The PDK used here is IHP SG13G2 with a modified .lib file: the timing, capacitance and power values were changed, while the .lef, .gds and wire RC files are unchanged. All results below are for the modified .lib, and differ from what the original PDK gives.

===== src/rtl/conv_pipe_mac_pkg.sv =====
// conv_pkg: shared types and helpers for the conv_pipe_mac slice.
//   conv_state_t : controller state (LOAD -> COMPUTE -> DRAIN -> LOAD)
//   sat_trunc()  : reduces a wide signed sum to acc_size bits.
// Build option: CONV_SAT_EN
//   undefined -> two's-complement wrap (keep the acc_size LSBs)
//   defined   -> clamp to [-2^(acc_size-1), 2^(acc_size-1)-1]
package conv_pkg;

  typedef enum logic [1:0] {
    LOAD    = 2'd0,
    COMPUTE = 2'd1,
    DRAIN   = 2'd2
  } conv_state_t;

  // The result is returned sign-extended in 64 bits; callers keep the low
  // acc_size bits. acc_size must be in 2..63.
  function automatic logic signed [63:0] sat_trunc(input logic signed [63:0] sum,
                                                   input int acc_size);
    logic signed [63:0] r;
`ifdef CONV_SAT_EN
    logic signed [63:0] hi;
    logic signed [63:0] lo;
    hi = (64'sd1 <<< (acc_size - 1)) - 64'sd1;
    lo = -hi - 64'sd1;
    if (sum > hi)      r = hi;
    else if (sum < lo) r = lo;
    else               r = sum;
`else
    // Shift the kept field to the top, then arithmetic-shift back down so
    // the value reads as the wrapped acc_size-bit result.
    r = (sum <<< (64 - acc_size)) >>> (64 - acc_size);
`endif
    return r;
  endfunction

endpackage


===== src/rtl/conv_pipe_mac_if.sv =====
// conv_pipe_mac_if: X/F load streams and Y result stream of conv_pipe_mac.
//   slave  modport : the convolver side (accepts X/F, produces Y)
//   master modport : the stream masters / Y consumer side
// Handshake: every stream is valid/ready. A transfer happens on a rising clk
// edge where valid and ready are both high. A master holding valid keeps its
// data stable until that transfer; ready may change freely.
interface conv_pipe_mac_if #(
  parameter int DATA_WIDTH_X = 8,
  parameter int DATA_WIDTH_F = 8,
  parameter int ACC_SIZE     = 18
);
  logic                    s_valid_x;
  logic                    s_ready_x;
  logic [DATA_WIDTH_X-1:0] s_data_in_x;
  logic                    s_valid_f;
  logic                    s_ready_f;
  logic [DATA_WIDTH_F-1:0] s_data_in_f;
  logic                    m_valid_y;
  logic                    m_ready_y;
  logic [ACC_SIZE-1:0]     m_data_out_y;
  logic                    m_last_y;

  modport slave (
    input  s_valid_x, s_data_in_x, s_valid_f, s_data_in_f, m_ready_y,
    output s_ready_x, s_ready_f, m_valid_y, m_data_out_y, m_last_y
  );

  modport master (
    output s_valid_x, s_data_in_x, s_valid_f, s_data_in_f, m_ready_y,
    input  s_ready_x, s_ready_f, m_valid_y, m_data_out_y, m_last_y
  );
endinterface


===== src/rtl/conv_pipe_mac_load_ctrl.sv =====
// conv_load_ctrl: write-side control for one coefficient/sample memory.
//   clk, reset : clock, synchronous active-high reset
//   enable     : memory may be written (controller in LOAD)
//   clear      : restart the fill for the next vector
//   s_valid    : incoming stream valid
//   s_ready    : stream ready (low in reset, outside LOAD, or once full)
//   wr_en      : write strobe for the memory (accepted transfer)
//   wr_idx     : address of the element being written
//   full       : all SIZE elements have been written
module conv_load_ctrl #(
  parameter  int SIZE = 8,
  localparam int CW   = (SIZE > 1) ? $clog2(SIZE) : 1
) (
  input  logic          clk,
  input  logic          reset,
  input  logic          enable,
  input  logic          clear,
  input  logic          s_valid,
  output logic          s_ready,
  output logic          wr_en,
  output logic [CW-1:0] wr_idx,
  output logic          full
);
  logic [CW-1:0] cnt;

  // Gated by reset directly so ready is low while reset is held and high in
  // the very first cycle after it drops.
  assign s_ready = enable & ~full & ~reset;
  assign wr_en   = s_valid & s_ready;
  assign wr_idx  = cnt;

  always_ff @(posedge clk) begin
    if (reset || clear) begin
      cnt  <= '0;
      full <= 1'b0;
    end else if (wr_en) begin
      if (cnt == CW'(SIZE - 1)) full <= 1'b1;
      else                      cnt  <= cnt + 1'b1;
    end
  end
endmodule


===== src/rtl/conv_pipe_mac.sv =====
// conv_pipe_mac: pipelined 1-D valid convolution y[k] = sum_j x[k+j]*f[j].
//   clk, reset : clock, synchronous active-high reset
//   bus        : conv_pipe_mac_if.slave (X/F load streams, Y result stream)
//   state_dbg  : current controller state
// X and F are loaded in LOAD (either order), then COMPUTE issues one output
// index per advancing cycle into a 2-stage pipeline (S1 products, S2 sum),
// DRAIN waits for the final y to be taken and re-arms the loaders.
// Build option: CONV_SAT_EN selects saturation instead of wrap of the sum.
module conv_pipe_mac
  import conv_pkg::*;
#(
  parameter int DATA_WIDTH_X = 8,
  parameter int DATA_WIDTH_F = 8,
  parameter int X_SIZE       = 8,
  parameter int F_SIZE       = 4,
  parameter int ACC_SIZE     = 18
) (
  input  logic             clk,
  input  logic             reset,
  conv_pipe_mac_if.slave   bus,
  output conv_state_t      state_dbg
);
  localparam int N_OUT = X_SIZE - F_SIZE + 1;
  localparam int PW    = DATA_WIDTH_X + DATA_WIDTH_F;
  localparam int SUM_W = ACC_SIZE + $clog2(F_SIZE);
  localparam int IW    = (N_OUT > 1) ? $clog2(N_OUT) : 1;
  localparam int XW    = (X_SIZE > 1) ? $clog2(X_SIZE) : 1;
  localparam int FW    = (F_SIZE > 1) ? $clog2(F_SIZE) : 1;

  conv_state_t state, state_next;
  logic        clear;

  logic          x_wr, x_full, f_wr, f_full;
  logic [XW-1:0] x_idx;
  logic [FW-1:0] f_idx;

  logic signed [DATA_WIDTH_X-1:0] x_mem [X_SIZE];
  logic signed [DATA_WIDTH_F-1:0] f_mem [F_SIZE];
  logic signed [PW-1:0]           prod  [F_SIZE];
  logic signed [SUM_W-1:0]        sum;
  logic                           s1_valid, s1_last;
  logic [IW-1:0]                  idx;
  logic                           adv, issue, last_issue;

  conv_load_ctrl #(.SIZE(X_SIZE)) u_load_x (
    .clk(clk), .reset(reset), .enable(state == LOAD), .clear(clear),
    .s_valid(bus.s_valid_x), .s_ready(bus.s_ready_x),
    .wr_en(x_wr), .wr_idx(x_idx), .full(x_full)
  );

  conv_load_ctrl #(.SIZE(F_SIZE)) u_load_f (
    .clk(clk), .reset(reset), .enable(state == LOAD), .clear(clear),
    .s_valid(bus.s_valid_f), .s_ready(bus.s_ready_f),
    .wr_en(f_wr), .wr_idx(f_idx), .full(f_full)
  );

  // The whole pipeline (issue counter, S1, S2) moves only when the output
  // register is empty or being taken, so a stalled y stays put.
  assign adv        = ~bus.m_valid_y | bus.m_ready_y;
  assign issue      = (state == COMPUTE) & adv;
  assign last_issue = (idx == IW'(N_OUT - 1));
  assign state_dbg  = state;

  always_ff @(posedge clk) begin
    if (reset) state <= LOAD;
    else       state <= state_next;
  end

  always_comb begin
    state_next = state;
    clear      = 1'b0;
    case (state)
      LOAD:    if (x_full && f_full) state_next = COMPUTE;
      COMPUTE: if (issue && last_issue) state_next = DRAIN;
      DRAIN: begin
        if (bus.m_valid_y && bus.m_ready_y && bus.m_last_y) begin
          state_next = LOAD;
          clear      = 1'b1;
        end
      end
      default: state_next = LOAD;
    endcase
  end

  always_ff @(posedge clk) begin
    if (x_wr) x_mem[x_idx] <= bus.s_data_in_x;
    if (f_wr) f_mem[f_idx] <= bus.s_data_in_f;
  end

  always_ff @(posedge clk) begin
    if (reset)      idx <= '0;
    else if (issue) idx <= last_issue ? '0 : idx + 1'b1;
  end

  // S1: all F_SIZE products of the issued window in parallel.
  always_ff @(posedge clk) begin
    if (reset) begin
      s1_valid <= 1'b0;
      s1_last  <= 1'b0;
    end else if (adv) begin
      s1_valid <= issue;
      s1_last  <= issue & last_issue;
    end
  end

  always_ff @(posedge clk) begin
    if (issue) begin
      for (int j = 0; j < F_SIZE; j++)
        prod[j] <= PW'(x_mem[int'(idx) + j]) * PW'(f_mem[j]);
    end
  end

  always_comb begin
    sum = '0;
    for (int j = 0; j < F_SIZE; j++) sum = sum + SUM_W'(prod[j]);
  end

  // S2: reduced sum into the output register.
  always_ff @(posedge clk) begin
    if (reset) begin
      bus.m_valid_y    <= 1'b0;
      bus.m_last_y     <= 1'b0;
      bus.m_data_out_y <= '0;
    end else if (adv) begin
      bus.m_valid_y <= s1_valid;
      bus.m_last_y  <= s1_valid & s1_last;
      if (s1_valid) bus.m_data_out_y <= ACC_SIZE'(sat_trunc(64'(sum), ACC_SIZE));
    end
  end
endmodule


===== src/flat_wrapper.sv =====
// flat-port wrapper written by rule: the top's interface ports become plain ports
module conv_pipe_mac_flat import conv_pkg::*;
#(
  parameter int DATA_WIDTH_X = 8,
  parameter int DATA_WIDTH_F = 8,
  parameter int X_SIZE       = 8,
  parameter int F_SIZE       = 4,
  parameter int ACC_SIZE     = 18
)
  (clk, reset, state_dbg, bus_s_valid_x, bus_s_data_in_x, bus_s_valid_f, bus_s_data_in_f, bus_m_ready_y, bus_s_ready_x, bus_s_ready_f, bus_m_valid_y, bus_m_data_out_y, bus_m_last_y);
  conv_pipe_mac_if #(.DATA_WIDTH_X(DATA_WIDTH_X), .DATA_WIDTH_F(DATA_WIDTH_F), .ACC_SIZE(ACC_SIZE)) bus_i ();
  input  logic clk;
  input  logic reset;
  output conv_state_t state_dbg;
  input wire logic [$bits(bus_i.s_valid_x)-1:0] bus_s_valid_x;
  input wire logic [$bits(bus_i.s_data_in_x)-1:0] bus_s_data_in_x;
  input wire logic [$bits(bus_i.s_valid_f)-1:0] bus_s_valid_f;
  input wire logic [$bits(bus_i.s_data_in_f)-1:0] bus_s_data_in_f;
  input wire logic [$bits(bus_i.m_ready_y)-1:0] bus_m_ready_y;
  output wire logic [$bits(bus_i.s_ready_x)-1:0] bus_s_ready_x;
  output wire logic [$bits(bus_i.s_ready_f)-1:0] bus_s_ready_f;
  output wire logic [$bits(bus_i.m_valid_y)-1:0] bus_m_valid_y;
  output wire logic [$bits(bus_i.m_data_out_y)-1:0] bus_m_data_out_y;
  output wire logic [$bits(bus_i.m_last_y)-1:0] bus_m_last_y;
  assign bus_i.s_valid_x = bus_s_valid_x;
  assign bus_i.s_data_in_x = bus_s_data_in_x;
  assign bus_i.s_valid_f = bus_s_valid_f;
  assign bus_i.s_data_in_f = bus_s_data_in_f;
  assign bus_i.m_ready_y = bus_m_ready_y;
  assign bus_s_ready_x = bus_i.s_ready_x;
  assign bus_s_ready_f = bus_i.s_ready_f;
  assign bus_m_valid_y = bus_i.m_valid_y;
  assign bus_m_data_out_y = bus_i.m_data_out_y;
  assign bus_m_last_y = bus_i.m_last_y;
  conv_pipe_mac #(.DATA_WIDTH_X(DATA_WIDTH_X), .DATA_WIDTH_F(DATA_WIDTH_F), .X_SIZE(X_SIZE), .F_SIZE(F_SIZE), .ACC_SIZE(ACC_SIZE)) u_core (.clk(clk), .reset(reset), .bus(bus_i), .state_dbg(state_dbg));
endmodule

===== config.mk =====
export PLATFORM = ihp-sg13g2
export DESIGN_NAME = conv_pipe_mac_flat
export DESIGN_NICKNAME = d
export VERILOG_FILES = /design/src/rtl/conv_pipe_mac_pkg.sv /design/src/rtl/conv_pipe_mac_if.sv /design/src/rtl/conv_pipe_mac_load_ctrl.sv /design/src/rtl/conv_pipe_mac.sv /design/src/flat_wrapper.sv
export SDC_FILE = /design/constraint.sdc
export NUM_CORES = 1
export LEC_CHECK = 0
export ABC_AREA = 1
export BUFFER_PORTS_ARGS = -buffer_cell sg13g2_buf_2
export CAP_MARGIN = 10
export CORE_MARGIN = 22
export CORE_UTILIZATION = 60
export CTS_CLUSTER_SIZE = 5
export DETAILED_ROUTE_END_ITERATION = 10
export LIB_FILES = /design/modified/sg13g2_stdcell_typ_1p20V_25C.lib
export MAX_ROUTING_LAYER = Metal4
export PLACE_DENSITY_LB_ADDON = 0.3
export SYNTH_ARGS = -nofsm -noshare
export SYNTH_HDL_FRONTEND = slang
export SYNTH_SLANG_ARGS = --single-unit

===== constraint.sdc =====
create_clock -name clk -period 2.8 [get_ports clk]
set_input_delay 0 -clock clk [delete_from_list [all_inputs] [get_ports clk]]
set_output_delay 0 -clock clk [all_outputs]
set_load 0.02 [all_outputs]

===== ihp-sg13g2_excerpts/config.mk =====
# Excerpt of ihp-sg13g2/config.mk
# A value set with ?= is a default, which the design's own settings replace.
export DONT_USE_CELLS += \
sg13g2_lgcp_1 \
sg13g2_sighold \
sg13g2_slgcp_1 \
sg13g2_dfrbp_2
export MIN_ROUTING_LAYER    ?= Metal2
export MAX_ROUTING_LAYER    ?= Metal5

===== ihp-sg13g2_excerpts/tech.lef =====
# Excerpt of ihp-sg13g2/lef/sg13g2_tech.lef
LAYER Metal2
  TYPE ROUTING ;
  DIRECTION VERTICAL ;
  PITCH 0.48 ;
  WIDTH 0.20 ;
END Metal2
LAYER Metal3
  TYPE ROUTING ;
  DIRECTION HORIZONTAL ;
  PITCH 0.42 ;
  WIDTH 0.20 ;
END Metal3
LAYER Metal4
  TYPE ROUTING ;
  DIRECTION VERTICAL ;
  PITCH 0.48 ;
  WIDTH 0.20 ;
END Metal4
LAYER Metal5
  TYPE ROUTING ;
  DIRECTION HORIZONTAL ;
  PITCH 0.42 ;
  WIDTH 0.20 ;
END Metal5
# Excerpt of ihp-sg13g2/lef/sg13g2_stdcell.lef
SITE CoreSite
  CLASS CORE ;
  SIZE 0.48 BY 3.78 ;
END CoreSite

===== ihp-sg13g2_excerpts/setRC.tcl =====
# Excerpt of ihp-sg13g2/setRC.tcl
# Resistance in kohm and capacitance in pF, per um of wire. Final timing uses extracted values instead.
set_layer_rc -layer Metal2 -resistance 2.53519E-03 -capacitance 1.69121E-04
set_layer_rc -layer Metal3 -resistance 1.54329E-03 -capacitance 1.82832E-04
set_layer_rc -layer Metal4 -resistance 6.31424E-04 -capacitance 1.66454E-04
set_layer_rc -layer Metal5 -resistance 6.84051E-04 -capacitance 8.57431E-05
set_wire_rc -signal -resistance 2.07259E-03 -capacitance 1.73072E-04
set_wire_rc -clock -resistance 2.48603E-03 -capacitance 1.44812E-04

===== ihp-sg13g2_excerpts/modified/cells.lib =====
/* Modified .lib (not the original IHP SG13G2 values) */
/* Excerpt of the modified library that the flow read. Cells: for some kinds of gate, the type with
   the most total area after synthesis (run 1). It also covers part of the worst setup path after
   layout (run 1). Delay tables are given for some arcs of that path, cut to the rows and columns
   near its slews and loads. The other tables are samples, cut to their first index points.
   Everything else is left out. */
/* /design/modified/sg13g2_stdcell_typ_1p20V_25C.lib (modified) */
library (sg13g2_stdcell_typ_1p20V_25C) {
  delay_model : table_lookup;
  capacitive_load_unit (1,pf);
  leakage_power_unit : "1pW";
  time_unit : "1ns";
  voltage_unit : "1V";
  nom_voltage : 1.2;
  power_lut_template (POWER_7x7ds1) {
    variable_1 : input_transition_time;
    variable_2 : total_output_net_capacitance;
  }
  lu_table_template (TIMING_DELAY_7x7ds1) {
    variable_1 : input_net_transition;
    variable_2 : total_output_net_capacitance;
  }
  power_lut_template (passive_POWER_7x1ds1) {
    variable_1 : input_transition_time;
  }
  cell (sg13g2_a21oi_1) {
    area : 9.072;
    cell_leakage_power : 211.782;
    pin (Y) {
      direction : "output";
      function : "!((A1*A2)+B1)";
      timing () {
        related_pin : "A1";
        timing_sense : negative_unate;
        timing_type : combinational;
        cell_rise (TIMING_DELAY_7x7ds1) {
          index_1 ("0.0186, 0.0966, 0.174");
          index_2 ("0.001, 0.0234, 0.039");
          values ( \
            "0.0370591, 0.141175, 0.212301", \
            "0.0573918, 0.166818, 0.238279", \
            "0.0685219, 0.188377, 0.260747" \
          );
        }
      }
    }
    pin (A1) {
      direction : "input";
      capacitance : 0.00310434;
    }
    pin (A2) {
      direction : "input";
      capacitance : 0.00314097;
    }
    pin (B1) {
      direction : "input";
      capacitance : 0.00296464;
    }
  }
  cell (sg13g2_and2_1) {
    area : 9.072;
    cell_leakage_power : 210.543;
    pin (X) {
      direction : "output";
      function : "(A*B)";
      timing () {
        related_pin : "A";
        timing_sense : positive_unate;
        timing_type : combinational;
        cell_rise (TIMING_DELAY_7x7ds1) {
          index_1 ("0.0186, 0.0966, 0.174");
          index_2 ("0.001, 0.0234, 0.039");
          values ( \
            "0.0477342, 0.097259, 0.128725", \
            "0.0709108, 0.121136, 0.152548", \
            "0.0861199, 0.13694, 0.168515" \
          );
        }
      }
    }
    pin (A) {
      direction : "input";
      capacitance : 0.00249171;
    }
    pin (B) {
      direction : "input";
      capacitance : 0.0024854;
    }
  }
  cell (sg13g2_buf_1) {
    area : 7.2576;
    pin (X) {
      direction : "output";
      function : "A";
      timing () {
        related_pin : "A";
        timing_sense : positive_unate;
        timing_type : combinational;
        cell_rise (TIMING_DELAY_7x7ds1) {
          index_1 ("0.0186, 0.0966, 0.174, 0.3294");
          index_2 ("0.0234, 0.039");
          values ( \
            "0.101477, 0.139824", \
            "0.131321, 0.16973", \
            "0.150286, 0.188622", \
            "0.17838, 0.216644" \
          );
        }
      }
    }
    pin (A) {
      direction : "input";
      capacitance : 0.00294241;
    }
  }
  cell (sg13g2_buf_8) {
    area : 23.5872;
    cell_leakage_power : 1018.25;
    pin (X) {
      direction : "output";
      function : "A";
    }
    pin (A) {
      direction : "input";
      capacitance : 0.0111355;
    }
  }
  cell (sg13g2_dfrbpq_1) {
    area : 48.9888;
    cell_leakage_power : 1266.08;
    pin (Q) {
      direction : "output";
      function : "IQ";
      timing () {
        related_pin : "CLK";
        timing_sense : non_unate;
        timing_type : rising_edge;
        cell_rise (TIMING_DELAY_7x7ds1) {
          index_1 ("0.0186, 0.0966, 0.174");
          index_2 ("0.0648, 0.108, 0.18");
          values ( \
            "0.168371, 0.228142, 0.32773", \
            "0.187323, 0.247134, 0.346786", \
            "0.200086, 0.259878, 0.35949" \
          );
        }
      }
    }
    pin (CLK) {
      direction : "input";
      capacitance : 0.00368367;
      internal_power () {
        rise_power (passive_POWER_7x1ds1) {
          index_1 ("0.0186, 0.0966");
          values ( \
            "0.0146922, 0.0141785" \
          );
        }
      }
    }
    pin (D) {
      direction : "input";
      capacitance : 0.00188809;
    }
    pin (RESET_B) {
      direction : "input";
      capacitance : 0.00676526;
    }
    ff (IQ,IQN) {
      clear : "RESET_B'";
      clocked_on : "CLK";
      next_state : "D";
    }
  }
  cell (sg13g2_inv_1) {
    area : 5.4432;
    cell_leakage_power : 133.567;
    pin (Y) {
      direction : "output";
      function : "!(A)";
      timing () {
        related_pin : "A";
        timing_sense : negative_unate;
        timing_type : combinational;
        cell_rise (TIMING_DELAY_7x7ds1) {
          index_1 ("0.0186, 0.0966");
          index_2 ("0.001, 0.0234");
          values ( \
            "0.0123388, 0.0509381", \
            "0.0239, 0.0764274" \
          );
        }
      }
      internal_power () {
        related_pin : "A";
        rise_power (POWER_7x7ds1) {
          index_1 ("0.0186, 0.0966");
          index_2 ("0.001, 0.0234, 0.039");
          values ( \
            "0.00226237, 0.00290927, 0.00290037", \
            "0.0022617, 0.00254917, 0.00266339" \
          );
        }
      }
    }
    pin (A) {
      direction : "input";
      capacitance : 0.00369901;
    }
  }
  cell (sg13g2_nand2_1) {
    area : 7.2576;
    cell_leakage_power : 120.243;
    pin (Y) {
      direction : "output";
      function : "!(A*B)";
      timing () {
        related_pin : "A";
        timing_sense : negative_unate;
        timing_type : combinational;
        cell_rise (TIMING_DELAY_7x7ds1) {
          index_1 ("0.0186, 0.0966");
          index_2 ("0.001, 0.0234, 0.039");
          values ( \
            "0.0211277, 0.0807801, 0.120989", \
            "0.0406462, 0.120447, 0.162091" \
          );
        }
      }
    }
    pin (A) {
      direction : "input";
      capacitance : 0.00297251;
    }
    pin (B) {
      direction : "input";
      capacitance : 0.00306746;
    }
  }
  cell (sg13g2_nor2_1) {
    area : 7.2576;
    cell_leakage_power : 209.796;
    pin (Y) {
      direction : "output";
      function : "!(A+B)";
      timing () {
        related_pin : "A";
        timing_sense : negative_unate;
        timing_type : combinational;
        cell_rise (TIMING_DELAY_7x7ds1) {
          index_1 ("0.0186, 0.0966, 0.174");
          index_2 ("0.001, 0.0234");
          values ( \
            "0.0218129, 0.0899168", \
            "0.0341175, 0.106101", \
            "0.0408034, 0.120222" \
          );
        }
      }
      internal_power () {
        related_pin : "B";
        rise_power (POWER_7x7ds1) {
          index_1 ("0.0186, 0.0966, 0.174");
          index_2 ("0.001, 0.0234");
          values ( \
            "0.00272673, 0.00323673", \
            "0.0026249, 0.00292754", \
            "0.002813, 0.00290054" \
          );
        }
      }
    }
    pin (A) {
      direction : "input";
      capacitance : 0.00282783;
    }
    pin (B) {
      direction : "input";
      capacitance : 0.00271473;
    }
  }
  cell (sg13g2_nor2_2) {
    area : 10.8864;
    pin (Y) {
      direction : "output";
      function : "!(A+B)";
      timing () {
        related_pin : "B";
        timing_sense : negative_unate;
        timing_type : combinational;
        cell_rise (TIMING_DELAY_7x7ds1) {
          index_1 ("0.0186, 0.0966");
          index_2 ("0.0234, 0.039, 0.0648");
          values ( \
            "0.0516449, 0.075387, 0.114276", \
            "0.0692858, 0.093561, 0.132722" \
          );
        }
      }
    }
    pin (A) {
      direction : "input";
      capacitance : 0.00539709;
    }
    pin (B) {
      direction : "input";
      capacitance : 0.00521202;
    }
  }
  cell (sg13g2_nor2b_1) {
    area : 9.072;
    pin (Y) {
      direction : "output";
      function : "!(A+!B_N)";
      timing () {
        related_pin : "A";
        timing_sense : negative_unate;
        timing_type : combinational;
        cell_fall (TIMING_DELAY_7x7ds1) {
          index_1 ("0.0186, 0.0966, 0.174");
          index_2 ("0.001, 0.0234");
          values ( \
            "0.0113697, 0.0383305", \
            "0.0224012, 0.0622898", \
            "0.0283303, 0.080158" \
          );
        }
      }
    }
    pin (A) {
      direction : "input";
      capacitance : 0.00271884;
    }
    pin (B_N) {
      direction : "input";
      capacitance : 0.00210731;
    }
  }
  cell (sg13g2_o21ai_1) {
    area : 9.072;
    cell_leakage_power : 278.608;
    pin (Y) {
      direction : "output";
      function : "!((A1+A2)*B1)";
      timing () {
        related_pin : "A1";
        timing_sense : negative_unate;
        timing_type : combinational;
        cell_rise (TIMING_DELAY_7x7ds1) {
          index_1 ("0.0186, 0.0966");
          index_2 ("0.001, 0.0234, 0.039");
          values ( \
            "0.0347576, 0.116286, 0.172112", \
            "0.0495811, 0.133137, 0.189109" \
          );
        }
      }
    }
    pin (A1) {
      direction : "input";
      capacitance : 0.00374242;
    }
    pin (A2) {
      direction : "input";
      capacitance : 0.00370807;
    }
    pin (B1) {
      direction : "input";
      capacitance : 0.00356269;
    }
  }
  cell (sg13g2_or2_1) {
    area : 9.072;
    cell_leakage_power : 144.768;
    pin (X) {
      direction : "output";
      function : "(A+B)";
      timing () {
        related_pin : "A";
        timing_sense : positive_unate;
        timing_type : combinational;
        cell_rise (TIMING_DELAY_7x7ds1) {
          index_1 ("0.0186, 0.0966, 0.174");
          index_2 ("0.001, 0.0234");
          values ( \
            "0.0360747, 0.0782982", \
            "0.0598595, 0.102418", \
            "0.0751981, 0.118313" \
          );
        }
      }
    }
    pin (A) {
      direction : "input";
      capacitance : 0.00241938;
    }
    pin (B) {
      direction : "input";
      capacitance : 0.00225118;
    }
  }
  cell (sg13g2_tiehi) {
    area : 7.2576;
    cell_leakage_power : 104.519;
    pin (L_HI) {
      direction : "output";
      function : "1";
    }
  }
  cell (sg13g2_xnor2_1) {
    area : 14.5152;
    cell_leakage_power : 418.749;
    pin (Y) {
      direction : "output";
      function : "!(A^B)";
      timing () {
        related_pin : "A";
        timing_sense : non_unate;
        timing_type : combinational;
        cell_rise (TIMING_DELAY_7x7ds1) {
          index_1 ("0.0186, 0.0966, 0.174");
          index_2 ("0.001, 0.0234");
          values ( \
            "0.0478686, 0.164045", \
            "0.0721053, 0.192353", \
            "0.0871615, 0.216803" \
          );
        }
      }
    }
    pin (A) {
      direction : "input";
      capacitance : 0.00494718;
    }
    pin (B) {
      direction : "input";
      capacitance : 0.00447771;
    }
  }
}

(results with the modified .lib)
# Yosys cells after proc, flatten, opt, wreduce, memory -nomap -nowiden
# Memories as Yosys holds them, arrays and structs flattened. A register that Yosys moved wholly into a read port is not among the register bits.
# Index checks and enable logic that the tools add are counted.
# op_classes
n_addsub	9
multipliers	4
n_reduce_logical	12
n_bitwise	16
eq_ne	8
n_mux	15
# ops
cell	n
$mul A8 B8 Y16	4
$add A17 B16 Y18	1
$add A18 B16 Y18	1
$add A16 B16 Y17	1
$reduce_and A2 Y1	5
$add A3 B1 Y3 const B	3
$and A1 B1 Y1	9
$mux W3	3
$mux W1	8
$add A3 B2 Y3 const B	2
$eq A3 B3 Y1 const B	2
$mux W2	3
$not A1 Y1	6
$pmux W2 S3	1
$eq A2 B2 Y1 const B	2
$logic_and A1 B1 Y1	4
$ne A2 B1 Y1 const B	2
$reduce_and A3 Y1	1
$add A2 B1 Y2 const B	1
$eq A2 B1 Y1 const B	1
$logic_not A2 Y1	1
$ne A2 B2 Y1 const B	1
$logic_or A1 B1 Y1	1
$or A1 B1 Y1	1
# totals
out_inout_bits	24
mem_count	3
ram_bits	160
input_bits	21
wordCells	78
reg_bits	34
# memory_table
memory	depth	word_bits	rd	rd_ports_with_merged_regs	write_ports	line	text
u_core.prod	4	16	4	0	4	conv_pipe_mac.sv:39	logic signed [PW-1:0] prod [F_SIZE];
u_core.x_mem	8	8	4	1	1	conv_pipe_mac.sv:37	logic signed [DATA_WIDTH_X-1:0] x_mem [X_SIZE];
u_core.f_mem	4	8	4	0	1	conv_pipe_mac.sv:38	logic signed [DATA_WIDTH_F-1:0] f_mem [F_SIZE];

# Logic depth before layout (Yosys ltp)
# Gate-level depths: netlist (run 1).
# logic_depth
depth_word	6
depth_mapped	46
mapped_depth_nobuf	43

# By module
# Synthesis (run 1) repeated with hierarchy kept, for this count alone.
# unflattened
cells_unflattened	4343
hier_area_um2	44066.2
# modules_own_cells
module	area_each_um2	n_inst	seq_area_each_um2	cells_per_inst
conv_pipe_mac	43324.1	1	9307.9	4292
conv_load_ctrl at u_core.u_load_x	413.7	1	196.0	29
conv_load_ctrl at u_core.u_load_f	328.4	1	147.0	22

# Worst setup path before layout (run 1)
# No wires, ideal clock.
# synth_timing
path_kind	reg-to-reg
from	register u_core.idx[1]
to	memory u_core.prod[3][15] (netlist name)
path_slack_ns	1.149
required_ns	2.744
arrival_ns	1.595
period_less_slack_ns	1.651
n_path_buf	5
stages_incl_launch_ff	31
setup_ns	0.056
path_cell_list	dfrbpq_1 > buf_16 > inv_4 > nor2_2 > nor2_2 > buf_16 > inv_8 > buf_16 > buf_16 > nor2_1 > nor3_1 > nor2_2 > inv_4 > nor2_2 > xnor2_1 > xnor2_1 > xor2_1 > nand2_1 > nand2_1 > and2_1 > nor2_1 > xnor2_1 > and2_1 > buf_4 > nor2b_1 > nor2_1 > xor2_1 > o21ai_1 > nor3_2 > nor2_2 > inv_1
# synth_rtl
item	line	text
from (decl)	conv_pipe_mac.sv:42	logic [IW-1:0] idx;
from (signal assigned)	conv_pipe_mac.sv:92	else if (issue) idx <= last_issue ? '0 : idx + 1'b1;
to (decl)	conv_pipe_mac.sv:39	

# Cells and area after synthesis (run 1), for the excerpt's cell types
# synth_cell_usage
cell	n	area_um2
nor2_1	1459	10588.8
dfrbpq_1	197	9650.8
inv_1	713	3881.0
o21ai_1	342	3102.6
xnor2_1	155	2249.9
nor2b_1	192	1741.8
nand2_1	213	1545.9
nor2_2	130	1415.2
a21oi_1	145	1315.4
buf_8	24	566.1
buf_1	73	529.8
and2_1	31	281.2
or2_1	20	181.4
tiehi	1	7.3
other types (20)	686	7460.6
all cells	4381	44517.9

# Slew, load and delay along the final worst setup path (run 1)
# With extracted wires. A load is pins plus wire; the timer also models wire resistance, so a delay can differ from the table's value at that load.
# layout_launch
path_kind	reg-to-reg
launch_clk_at_ns	0.3731
# layout_path_arcs
cell	pins	edge_in_out	input_wire_delay_ns	in_slew_ns	fanout	output_load_pF	arc_delay_ns
dfrbpq_1	CLK to Q	rise to rise	0.0000	0.0307	8	0.0664	0.1734
buf_1	A to X	rise to rise	0.0002	0.1361	8	0.0373	0.1747
nor2_2	A to Y	rise to fall	0.0009	0.1388	5	0.0280	0.0594
nor2_2	B to Y	fall to rise	0.0003	0.0397	5	0.0455	0.0899
buf_1	A to X	rise to rise	0.0004	0.1040	6	0.0234	0.1330
buf_1	A to X	rise to rise	0.0003	0.0898	7	0.0252	0.1331
nor2_1	A to Y	rise to fall	0.0002	0.0961	1	0.0035	0.0308
nor2_1	A to Y	fall to rise	0.0000	0.0189	1	0.0046	0.0327
nor2_1	B to Y	rise to fall	0.0001	0.0283	1	0.0049	0.0178
nor2_1	B to Y	fall to rise	0.0001	0.0162	4	0.0157	0.0629
buf_1	A to X	rise to rise	0.0001	0.0738	7	0.0380	0.1579
nor2_1	B to Y	rise to fall	0.0009	0.1412	3	0.0090	0.0426
[... 18 more ...]	--	--	--	--	--	--	--
nor2b_1	B_N to Y	fall to fall	0.0001	0.0179	2	0.0090	0.0405
nor2b_2	A to Y	fall to rise	0.0000	0.0208	2	0.0169	0.0407
nor2b_2	A to Y	rise to fall	0.0003	0.0439	2	0.0089	0.0194
nor2b_1	A to Y	fall to rise	0.0001	0.0161	2	0.0090	0.0424
nor2b_1	A to Y	rise to fall	0.0000	0.0463	1	0.0032	0.0184
nor2b_1	A to Y	fall to rise	0.0000	0.0124	2	0.0117	0.0500
nor2b_2	A to Y	rise to fall	0.0001	0.0575	2	0.0094	0.0221
nor2b_2	A to Y	fall to rise	0.0001	0.0164	2	0.0075	0.0257
nor2_1	B to Y	rise to fall	0.0000	0.0250	1	0.0079	0.0209
nor3_2	C to Y	fall to rise	0.0001	0.0202	1	0.0068	0.0379
nor2_2	B to Y	rise to fall	0.0000	0.0432	1	0.0040	0.0157
inv_1	A to Y	fall to rise	0.0000	0.0203	1	0.0023	0.0148
# layout_capture
arrival_ns	2.5397
required_ns	3.1186
path_slack_ns	0.5790

(results with the modified .lib)
==> results of run 1 <==
critical path, delay by kind of cell (launching register included):
family / cells / cell delay [ns]
DFF: 1 / 0.17
buffers and inverters: 8 / 0.66
AOI/OAI and AO/OA: 1 / 0.06
and+or+nand+nor: 32 / 1.23
flip-flops by register name, indices dropped and copies added, names as in the netlist, named ones only:
name and cells:
u_core.f_mem 32, u_core.idx 3, u_core.u_load_f.full 1, u_core.bus.m_last_y 1
u_core.u_load_x.full 1, u_core.prod 64, u_core.state_dbg 2, u_core.s1_valid 1
u_core.u_load_f.wr_idx 2, u_core.s1_last 1, u_core.bus.m_valid_y 1, u_core.u_load_x.wr_idx 3
u_core.bus.m_data_out_y 18, u_core.x_mem 64
area by class of cell:
cell class	instances	area (µm²)	area share
tie	197	1430	0.03030
inverter	743	4146	0.08785
sequential	197	9651	0.2045
clock inverter	5	27.22	0.0005767
timing repair buffer	179	1571	0.03330
multi-input combinational	3300	28860	0.6116
clock buffer	49	1504	0.03187
synth_stat cells (all sizes together):
cell,instances,share of area
a21o,34,0.0097
a21oi,145,0.030
a221oi,2,0.00065
a22oi,6,0.0015
and2,31,0.0063
and3,2,0.00057
buf,140,0.042
dfrbpq,197,0.22
inv,743,0.093
nand2,225,0.038
nand2b,7,0.0014
nand3,2,0.00041
nand3b,8,0.0023
nor2,1589,0.27
nor2b,225,0.049
nor3,463,0.10
nor4,9,0.0032
o21ai,342,0.070
or2,20,0.0041
tiehi,1,0.00016
xnor2,155,0.051
xor2,35,0.011
metrics by stage:
step	instance area, µm²	total power, mW
2_1_floorplan	45940	18.73
3_3_place_gp	45320	20.56
3_5_place_dp	45320	20.93
4_1_cts	47190	23.99
5_1_grt	47190	26.00
6_report	47190	24.10
per-layer routing:
layer	wire length (µm)	track usage
Metal2	44480	0.2780
Metal3	37900	0.1825
Metal4	5963	0.009370
Metal5	0	-
how the worst max path moves through the flow:
stage | start | to | slack (ns) | cells after the start
finish | u_core.idx[0] | u_core.prod[1][15] | 0.58 | 41
global route | u_core.idx[0] | u_core.prod[1][15] | 0.36 | 37
CTS | u_core.idx[0] | u_core.prod[1][15] | 0.59 | 41
detailed placement | u_core.idx[0] | u_core.prod[3][15] | 0.62 | 32
global placement | u_core.idx[0] | u_core.prod[1][15] | 0.65 | 30
floorplan | u_core.idx[1] | u_core.prod[3][15] | 1.15 | 30
power by group through the flow:
stage	registers (mW)	clock network, mW	logic (mW)
floorplan	5.67	0	13.1
global placement	5.77	0	14.8
detailed placement	5.78	0	15.2
CTS	5.74	3.03	15.2
global route	5.77	3.15	17.1
finish	5.74	3.01	15.3
cell families (layout without fill, tap and decap cells):
family | Yosys count | count (layout) | share of synthesized area
compound gates | 529 | 529 | 0.1111
xor+xnor | 190 | 190 | 0.06195
buf+inv | 883 | 976 | 0.1347
flops | 197 | 197 | 0.2168
other cells | 1 | 197 | 0.0001630
simple gates | 2581 | 2581 | 0.4753
==> impl_metrics.env, run 1 <==
export IMPL_drt_pass1_iterations=5
export IMPL_final_max_slew_viol_count=0
export IMPL_criticalPathCategory="reg -> reg"
export IMPL_cts_setup_buffers=0
export IMPL_pwr_share_comb=0.637
export IMPL_cts_tree="done"
export IMPL_n_tap_cell=0
export IMPL_grtUsageTotal=0.1587
export IMPL_ys_ff_latch=197
export IMPL_fmax_ghz=0.4502
export IMPL_timing_critical_path_fanout_max=8
export IMPL_grt_pass1_vias=24340
export IMPL_postLayoutCoreUtil=0.6461
export IMPL_worst_path_most_repeated_cell="nor2_1"
export IMPL_min_from="reset"
export IMPL_clkSinkCount=197
export IMPL_synth_cells=4381
export IMPL_placed_cells=4595
export IMPL_vias_per_cell=5.510
export IMPL_drt_iter0_markers=1266
export IMPL_io_pins=45
export IMPL_power_frac_clock=0.125
export IMPL_syn_to_final_growth_pct=6.003
export IMPL_cp_arrival_ns=2.54
export IMPL_whs_ns=0.1159
export IMPL_p_leak_nw=3415
export IMPL_ys_warn_count=1
export IMPL_stdcell_count=4670
export IMPL_design_die_area_um2=100100
export IMPL_endpoint_kind="flip-flop"
export IMPL_peakVddDrop_mv=16.22
export IMPL_critical_path_required_ns=3.12
export IMPL_netSwitchingPower_mw=9.693
export IMPL_rsz0062_at_grt="false"
export IMPL_rrSetupSlack_ns=0.58
export IMPL_clock_latency_ns=0.38
export IMPL_grt_pass1_wl_um=140100
export IMPL_worstReg2RegEnd="u_core.prod[1][15]"
export IMPL_outcome="complete, but fails checks"
export IMPL_setup_tns_ns=0
export IMPL_regToRegStartpoint="u_core.idx[0]"
export IMPL_final_common_cell="nor2_1"
export IMPL_setup_viol=0
export IMPL_setup_slack_ns=0.5790
export IMPL_crit_path_start_kind="flip-flop"
export IMPL_nets=4688
export IMPL_start_util=0.6095
export IMPL_cts_repair_resized=0
export IMPL_power_density_nw_per_um2=510.7
export IMPL_htree_levels=5
export IMPL_n_antenna_cell=0
export IMPL_ant_nets=0
export IMPL_synth_area_um2=44520
export IMPL_grt_overflow=0
export IMPL_chipWidth_um=316.4
export IMPL_grt_max_degree=17
export IMPL_hpwl_um=74120
export IMPL_maxCapViolCount=0
export IMPL_timing_slew_headroom=0.8383
export IMPL_mostFrequentLayoutCells="nor2_1, inv_1, nor3_1"
export IMPL_drive_gt1_frac=0.07388
export IMPL_antenna_found_initial=0
export IMPL_cts_buffers=49
export IMPL_slowest_delay_ns=0.17
export IMPL_drt_total_wl_um=88340
export IMPL_finalHoldViolations=0
export IMPL_ys_types=34
export IMPL_clockBufferDepth=3
export IMPL_p_int_mw=14.40
export IMPL_p_sw_frac=0.4022
export IMPL_die_y_um=316.4
export IMPL_worst_pin_slew_ns=0.4054
export IMPL_num_rows=71
export IMPL_p_seq_frac=0.238
export IMPL_routed_via_count=25730
export IMPL_place_gp_congestion=0.6985
export IMPL_r2r_cells=41
export IMPL_drv_fanout=1
export IMPL_hp_class="in -> reg"
export IMPL_portBuffers=44
export IMPL_drc=0
export IMPL_coreArea_um2=73040
export IMPL_min_period_over_period=0.7932
export IMPL_min_period_ns=2.221
export IMPL_postCtsHoldBufs=21
export IMPL_fillers=4251
export IMPL_wl_per_cell_um=18.92
export IMPL_cp_slowest_cell="dfrbpq_1"
export IMPL_min_path_cells=3
export IMPL_min_to="u_core.state_dbg[0]"
export IMPL_dp_slack_ns=0.6206
export IMPL_finClkSkew_ns=0.01575
export IMPL_synth_avg_cell_area_um2=10.16
export IMPL_clockRootBuffer="buf_8"
export IMPL_cts_clk_slew_worst_paths_ns=0.03
export IMPL_violations="fanout limit"
export IMPL_seq_area_frac_synth=0.2168
No activity file was read; power rests on OpenSTA's default activity.
==> inputs of run 2 (changes only) <==
clock period = 2 ns   (was 2.8 ns; I/O delays follow)
(results with the modified .lib)
==> run 2 against run 1 <==
Compared with the run above: the run still ends with fanout limit unresolved; non-clock buffer count is 59 higher; setup slack worse by 0.41 ns; core utilization is 1.6 points higher; die area stayed put; register-to-register slack worse by 0.41 ns; sequential share of layout area is 0.48 points lower; clock skew is 0.011 ns higher; first-iteration DRC count is 6.6% higher; via count is 1.5% higher; critical path depth is 5 lower; critical path type unchanged; highest routed layer unchanged.
==> impl_metrics.env, run 2 (synthesized netlist as in run 1, its figures left out) <==
export IMPL_crit_path_start_kind="flip-flop"
export IMPL_place_gp_congestion=0.6657
export IMPL_nets=4747
export IMPL_clockRootBuffer="buf_8"
export IMPL_min_period_ns=1.833
export IMPL_clockBufferDepth=3
export IMPL_power_density_nw_per_um2=715.1
export IMPL_start_util=0.6095
export IMPL_peakVddDrop_mv=32.10
export IMPL_hpwl_um=74630
export IMPL_cts_tree="done"
export IMPL_routed_via_count=26130
export IMPL_worst_pin_slew_ns=0.2270
export IMPL_grt_pass1_wl_um=140600
export IMPL_hp_class="in -> reg"
export IMPL_fmax_ghz=0.5454
export IMPL_finClkSkew_ns=0.02637
export IMPL_netSwitchingPower_mw=14.01
export IMPL_cp_slowest_cell="dfrbpq_2"
export IMPL_grt_pass1_vias=24250
export IMPL_p_sw_frac=0.4053
export IMPL_chipWidth_um=316.4
export IMPL_p_leak_nw=3329
export IMPL_drc=0
export IMPL_placed_cells=4609
export IMPL_timing_critical_path_fanout_max=8
export IMPL_rsz0062_at_grt="true"
export IMPL_setup_viol=0
export IMPL_cp_arrival_ns=2.15
export IMPL_htree_levels=5
export IMPL_drv_fanout=1
export IMPL_drive_gt1_frac=0.09791
export IMPL_timing_slew_headroom=0.9095
export IMPL_final_max_slew_viol_count=0
export IMPL_mostFrequentLayoutCells="nor2_1, inv_1, nor3_1"
export IMPL_dp_slack_ns=0.08747
export IMPL_drt_iter0_markers=1349
export IMPL_drt_total_wl_um=89930
export IMPL_violations="fanout limit"
export IMPL_worst_path_most_repeated_cell="nor2_1"
export IMPL_design_die_area_um2=100100
export IMPL_grt_max_degree=17
export IMPL_finalHoldViolations=0
export IMPL_setup_slack_ns=0.1665
export IMPL_grt_overflow=0
export IMPL_top_regs="u_core.prod x64, u_core.x_mem x64, u_core.f_mem x32"
export IMPL_pwr_share_comb=0.646
export IMPL_drt_pass1_iterations=7
export IMPL_p_seq_frac=0.233
export IMPL_min_period_over_period=0.9167
export IMPL_grtUsageTotal=0.1601
export IMPL_vias_per_cell=5.525
export IMPL_n_tap_cell=0
export IMPL_final_common_cell="nor2_1"
export IMPL_power_mw=34.57
export IMPL_antenna_found_initial=0
export IMPL_maxCapViolCount=0
export IMPL_wl_per_cell_um=19.02
export IMPL_power_frac_clock=0.121
export IMPL_n_antenna_cell=0
export IMPL_num_rows=71
export IMPL_cts_clk_slew_worst_paths_ns=0.03
export IMPL_endpoint_kind="flip-flop"
export IMPL_ant_nets=0
export IMPL_cts_buffers=49
export IMPL_outcome="complete, but fails checks"
export IMPL_clkSinkCount=197
export IMPL_cp_buffers_inverters=4
export IMPL_coreArea_um2=73040
export IMPL_slowest_delay_ns=0.15
export IMPL_cpLargestDelayFamily="simple AND/OR/NAND/NOR gates"
export IMPL_stdcell_count=4729
export IMPL_die_y_um=316.4
export IMPL_syn_to_final_growth_pct=8.587
export IMPL_setup_tns_ns=0
export IMPL_criticalPathCategory="reg -> reg"
export IMPL_clock_latency_ns=0.39
export IMPL_critical_path_required_ns=2.32
export IMPL_p_int_mw=20.55
export IMPL_portBuffers=44
export IMPL_io_pins=45
[run 2: final timing paths]
check	to	cells after the start	slack [ns]	from
max	u_core.prod[3][15]	36	0.17	u_core.idx[0]
min reg2reg	u_core.u_load_f.full	2	0.15	u_core.u_load_f.full
min	u_core.idx[0]	3	0.08	reset
max reg2reg	u_core.prod[3][15]	36	0.17	u_core.idx[0]
[run 2: what timing repair did]
item                                   4_1_cts  5_1_grt
setup buffers                                0       45
gates resized for setup                      0      136
endpoints found under the hold margin      126        0
hold buffers                                21        0
setup endpoints to repair                    0       25
[run 2: stage by stage]
step / instance area (µm²) / util / hold slack [ns]
2_1_floorplan: 45940 / - / 0.06214
3_3_place_gp: 45440 / 0.6221 / 0.1203
3_5_place_dp: 45440 / 0.6221 / 0.1213
4_1_cts: 47310 / 0.6477 / 0.03034
5_1_grt: 48340 / 0.6618 / 0.01779
6_report: 48340 / 0.6618 / 0.08384
[run 2: layer usage]
metal   GRT usage  share of wire  up-vias  wire, µm
Metal1          -              -    14090         -
Metal2     0.2820           0.51    11250     45780
Metal3     0.1831           0.42      785     37970
Metal4   0.009112          0.069        0      6184
Metal5          -              0        -         0
[run 2: layout make-up]
cell class              count  area, µm²
repair buffers            238       2310
clock buffers              49       1504
tie cells                 197       1430
fillers                  4181      24700
flip-flops and latches    197       9656
clock inverters             5      27.22
inverters                 743       4157
multi-input cells        3300      29260
[run 2: tightest hold or removal path, cell delays in order]
cell           delay (ns)
dlygate4sd3_1        0.33
buf_2                0.09
nor3_1               0.03
[run 2: power by group through the flow]
stage | clock network, mW | logic, mW | registers [mW]
after floorplan | 0 | 18.3 | 7.94
after global placement | 0 | 20.8 | 8.09
after detailed placement | 0 | 21.3 | 8.10
after CTS | 4.22 | 21.4 | 8.05
after global routing | 4.39 | 24.8 | 8.09
final | 4.18 | 22.3 | 8.05
==> inputs of run 3 (changes only) <==
clock period = 2.1 ns   (was 2 ns; I/O delays follow)
(results with the modified .lib)
==> run 3 against run 2 <==
Compared with the run above: the run still ends with fanout limit unresolved; first-iteration DRC count decreased by 5.8%; maximum frequency down 6.1%; core utilization shrank 1.3 points.
==> impl_metrics.env, run 3 (synthesized netlist as in run 1, its figures left out) <==
export IMPL_outcome="complete, but fails checks"
export IMPL_violations="fanout limit"
export IMPL_clockRootBuffer="buf_8"
export IMPL_worst_pin_slew_ns=0.2294
export IMPL_rrSetupSlack_ns=0.15
export IMPL_wl_per_cell_um=18.89
export IMPL_p_leak_nw=3399
export IMPL_cts_buffers=49
export IMPL_die_y_um=316.4
export IMPL_grt_max_degree=17
export IMPL_power_frac_clock=0.123
export IMPL_coreArea_um2=73040
export IMPL_p_seq_frac=0.238
export IMPL_antenna_found_initial=0
export IMPL_cpLargestDelayFamily="simple AND/OR/NAND/NOR gates"
export IMPL_drt_total_wl_um=88640
export IMPL_drt_iter0_markers=1271
export IMPL_hp_class="in -> reg"
export IMPL_nets=4710
export IMPL_min_from="reset"
export IMPL_min_path_cells=3
export IMPL_drive_gt1_frac=0.07715
export IMPL_fillers=4262
export IMPL_r2r_cells=28
export IMPL_p_sw_frac=0.4033
export IMPL_peakVddDrop_mv=14.52
export IMPL_critical_path_required_ns=2.42
export IMPL_portBuffers=44
export IMPL_min_period_over_period=0.9295
export IMPL_clockBufferDepth=3
export IMPL_endpoint_kind="flip-flop"
export IMPL_cts_tree="done"
export IMPL_ant_nets=0
export IMPL_n_antenna_cell=0
export IMPL_routed_via_count=25790
export IMPL_min_period_ns=1.952
export IMPL_hpwl_um=74330
export IMPL_io_pins=45
export IMPL_htree_levels=5
export IMPL_postLayoutCoreUtil=0.6493
export IMPL_grtUsageTotal=0.1602
export IMPL_design_die_area_um2=100100
export IMPL_cp_buffers_inverters=6
export IMPL_clock_latency_ns=0.38
export IMPL_cp_arrival_ns=2.27
export IMPL_top_regs="u_core.prod x64, u_core.x_mem x64, u_core.f_mem x32"
export IMPL_p_int_mw=19.22
export IMPL_slowest_delay_ns=0.17
export IMPL_clkSinkCount=197
export IMPL_drt_pass1_iterations=5
export IMPL_grt_pass1_wl_um=142300
export IMPL_final_common_cell="nor2_1"
export IMPL_start_util=0.6095
export IMPL_cp_slowest_cell="dfrbpq_1"
export IMPL_num_rows=71
export IMPL_criticalPathCategory="reg -> reg"
export IMPL_mostFrequentLayoutCells="nor2_1, inv_1, nor3_1"
export IMPL_grt_pass1_vias=24470
export IMPL_n_tap_cell=0
export IMPL_drv_fanout=1
export IMPL_chipWidth_um=316.4
export IMPL_syn_to_final_growth_pct=6.529
export IMPL_finClkSkew_ns=0.02093
export IMPL_place_gp_congestion=0.6701
export IMPL_final_max_slew_viol_count=0
export IMPL_setup_viol=0
export IMPL_regToRegStartpoint="u_core.idx[1]"
export IMPL_maxCapViolCount=0
export IMPL_fmax_ghz=0.5123
export IMPL_timing_critical_path_fanout_max=8
export IMPL_grt_overflow=0
export IMPL_cts_clk_slew_worst_paths_ns=0.03
export IMPL_worstReg2RegEnd="u_core.prod[2][15]"
export IMPL_timing_slew_headroom=0.9085
export IMPL_power_density_nw_per_um2=679.2
export IMPL_power_mw=32.21
export IMPL_drc=0
export IMPL_finalHoldViolations=0
export IMPL_netSwitchingPower_mw=12.99
export IMPL_crit_path_start_kind="flip-flop"
export IMPL_pwr_share_comb=0.639
export IMPL_vias_per_cell=5.497
[run 3: cell count changes in the layout (fill, tap and decap cells not counted), sizes merged]
cell	delta
buf	-37
[run 3: worst max-delay path by stage]
stage             startpoint                 end  slack [ns]  depth (start not counted)
6_report       u_core.idx[1]  u_core.prod[2][15]        0.15                         28
5_1_grt            flip-flop  u_core.prod[0][15]       -0.01                         28
4_1_cts        u_core.idx[0]  u_core.prod[3][15]        0.16                         40
3_5_place_dp   u_core.idx[0]  u_core.prod[3][15]        0.14                         40
3_3_place_gp   u_core.idx[0]  u_core.prod[3][15]        0.18                         38
2_1_floorplan  u_core.idx[1]  u_core.prod[3][15]        0.45                         30
[run 3: layer usage]
metal   global-route usage  up-vias  routed length (µm)
Metal2              0.2868    11100               45690
Metal4            0.005029        0                5351
Metal5                   -        -                   0
Metal1                   -    14000                   -
Metal3              0.1827      691               37600
[run 3: power by group through the flow]
stage               registers [mW]  logic, mW  clock network (mW)
CTS                           7.65       20.4                4.00
finish                        7.66       20.6                3.97
global placement              7.70       19.8                   0
floorplan                     7.56       17.4                   0
detailed placement            7.71       20.3                   0
global route                  7.69       23.0                4.16
[run 3: tightest hold or removal path, delay by kind of cell]
kind | cells | cell delay (ns)
AND/OR/NAND/NOR | 1 | 0.03
buffers and inverters | 2 | 0.43
[run 3: final cells by class]
cell class | instances | area [µm²] | share of cell area
Clock buffer | 49 | 1504 | 0.03172
Clock inverter | 5 | 27.22 | 0.0005739
Inverter | 743 | 4146 | 0.08742
Multi-Input combinational cell | 3300 | 28880 | 0.6090
Sequential cell | 197 | 9653 | 0.2035
Tie cell | 197 | 1430 | 0.03015
Timing Repair Buffer | 201 | 1782 | 0.03757
[run 3: stage by stage]
step / std cells / setup TNS (ns) / setup WS [ns] / hold WS [ns] / cell area (µm²)
final: 4692 / 0 / 0.1480 / 0.1165 / 47420
after global routing: 4692 / -0.01229 / -0.01229 / 0.1030 / 47420
after CTS: 4682 / 0 / 0.1567 / 0.08493 / 47300
after detailed placement: 4607 / 0 / 0.1413 / 0.1302 / 45430
after global placement: 4607 / 0 / 0.1839 / 0.1244 / 45430
after floorplan: 4577 / 0 / 0.4488 / 0.06214 / 45940
[run 3: timing repair]
action                                  4_1_cts  5_1_grt
setup buffers                                 0       10
hold buffers                                 21        0
resized for setup                             0       10
endpoints found under the setup margin        0       11
endpoints found under the hold margin       129        0
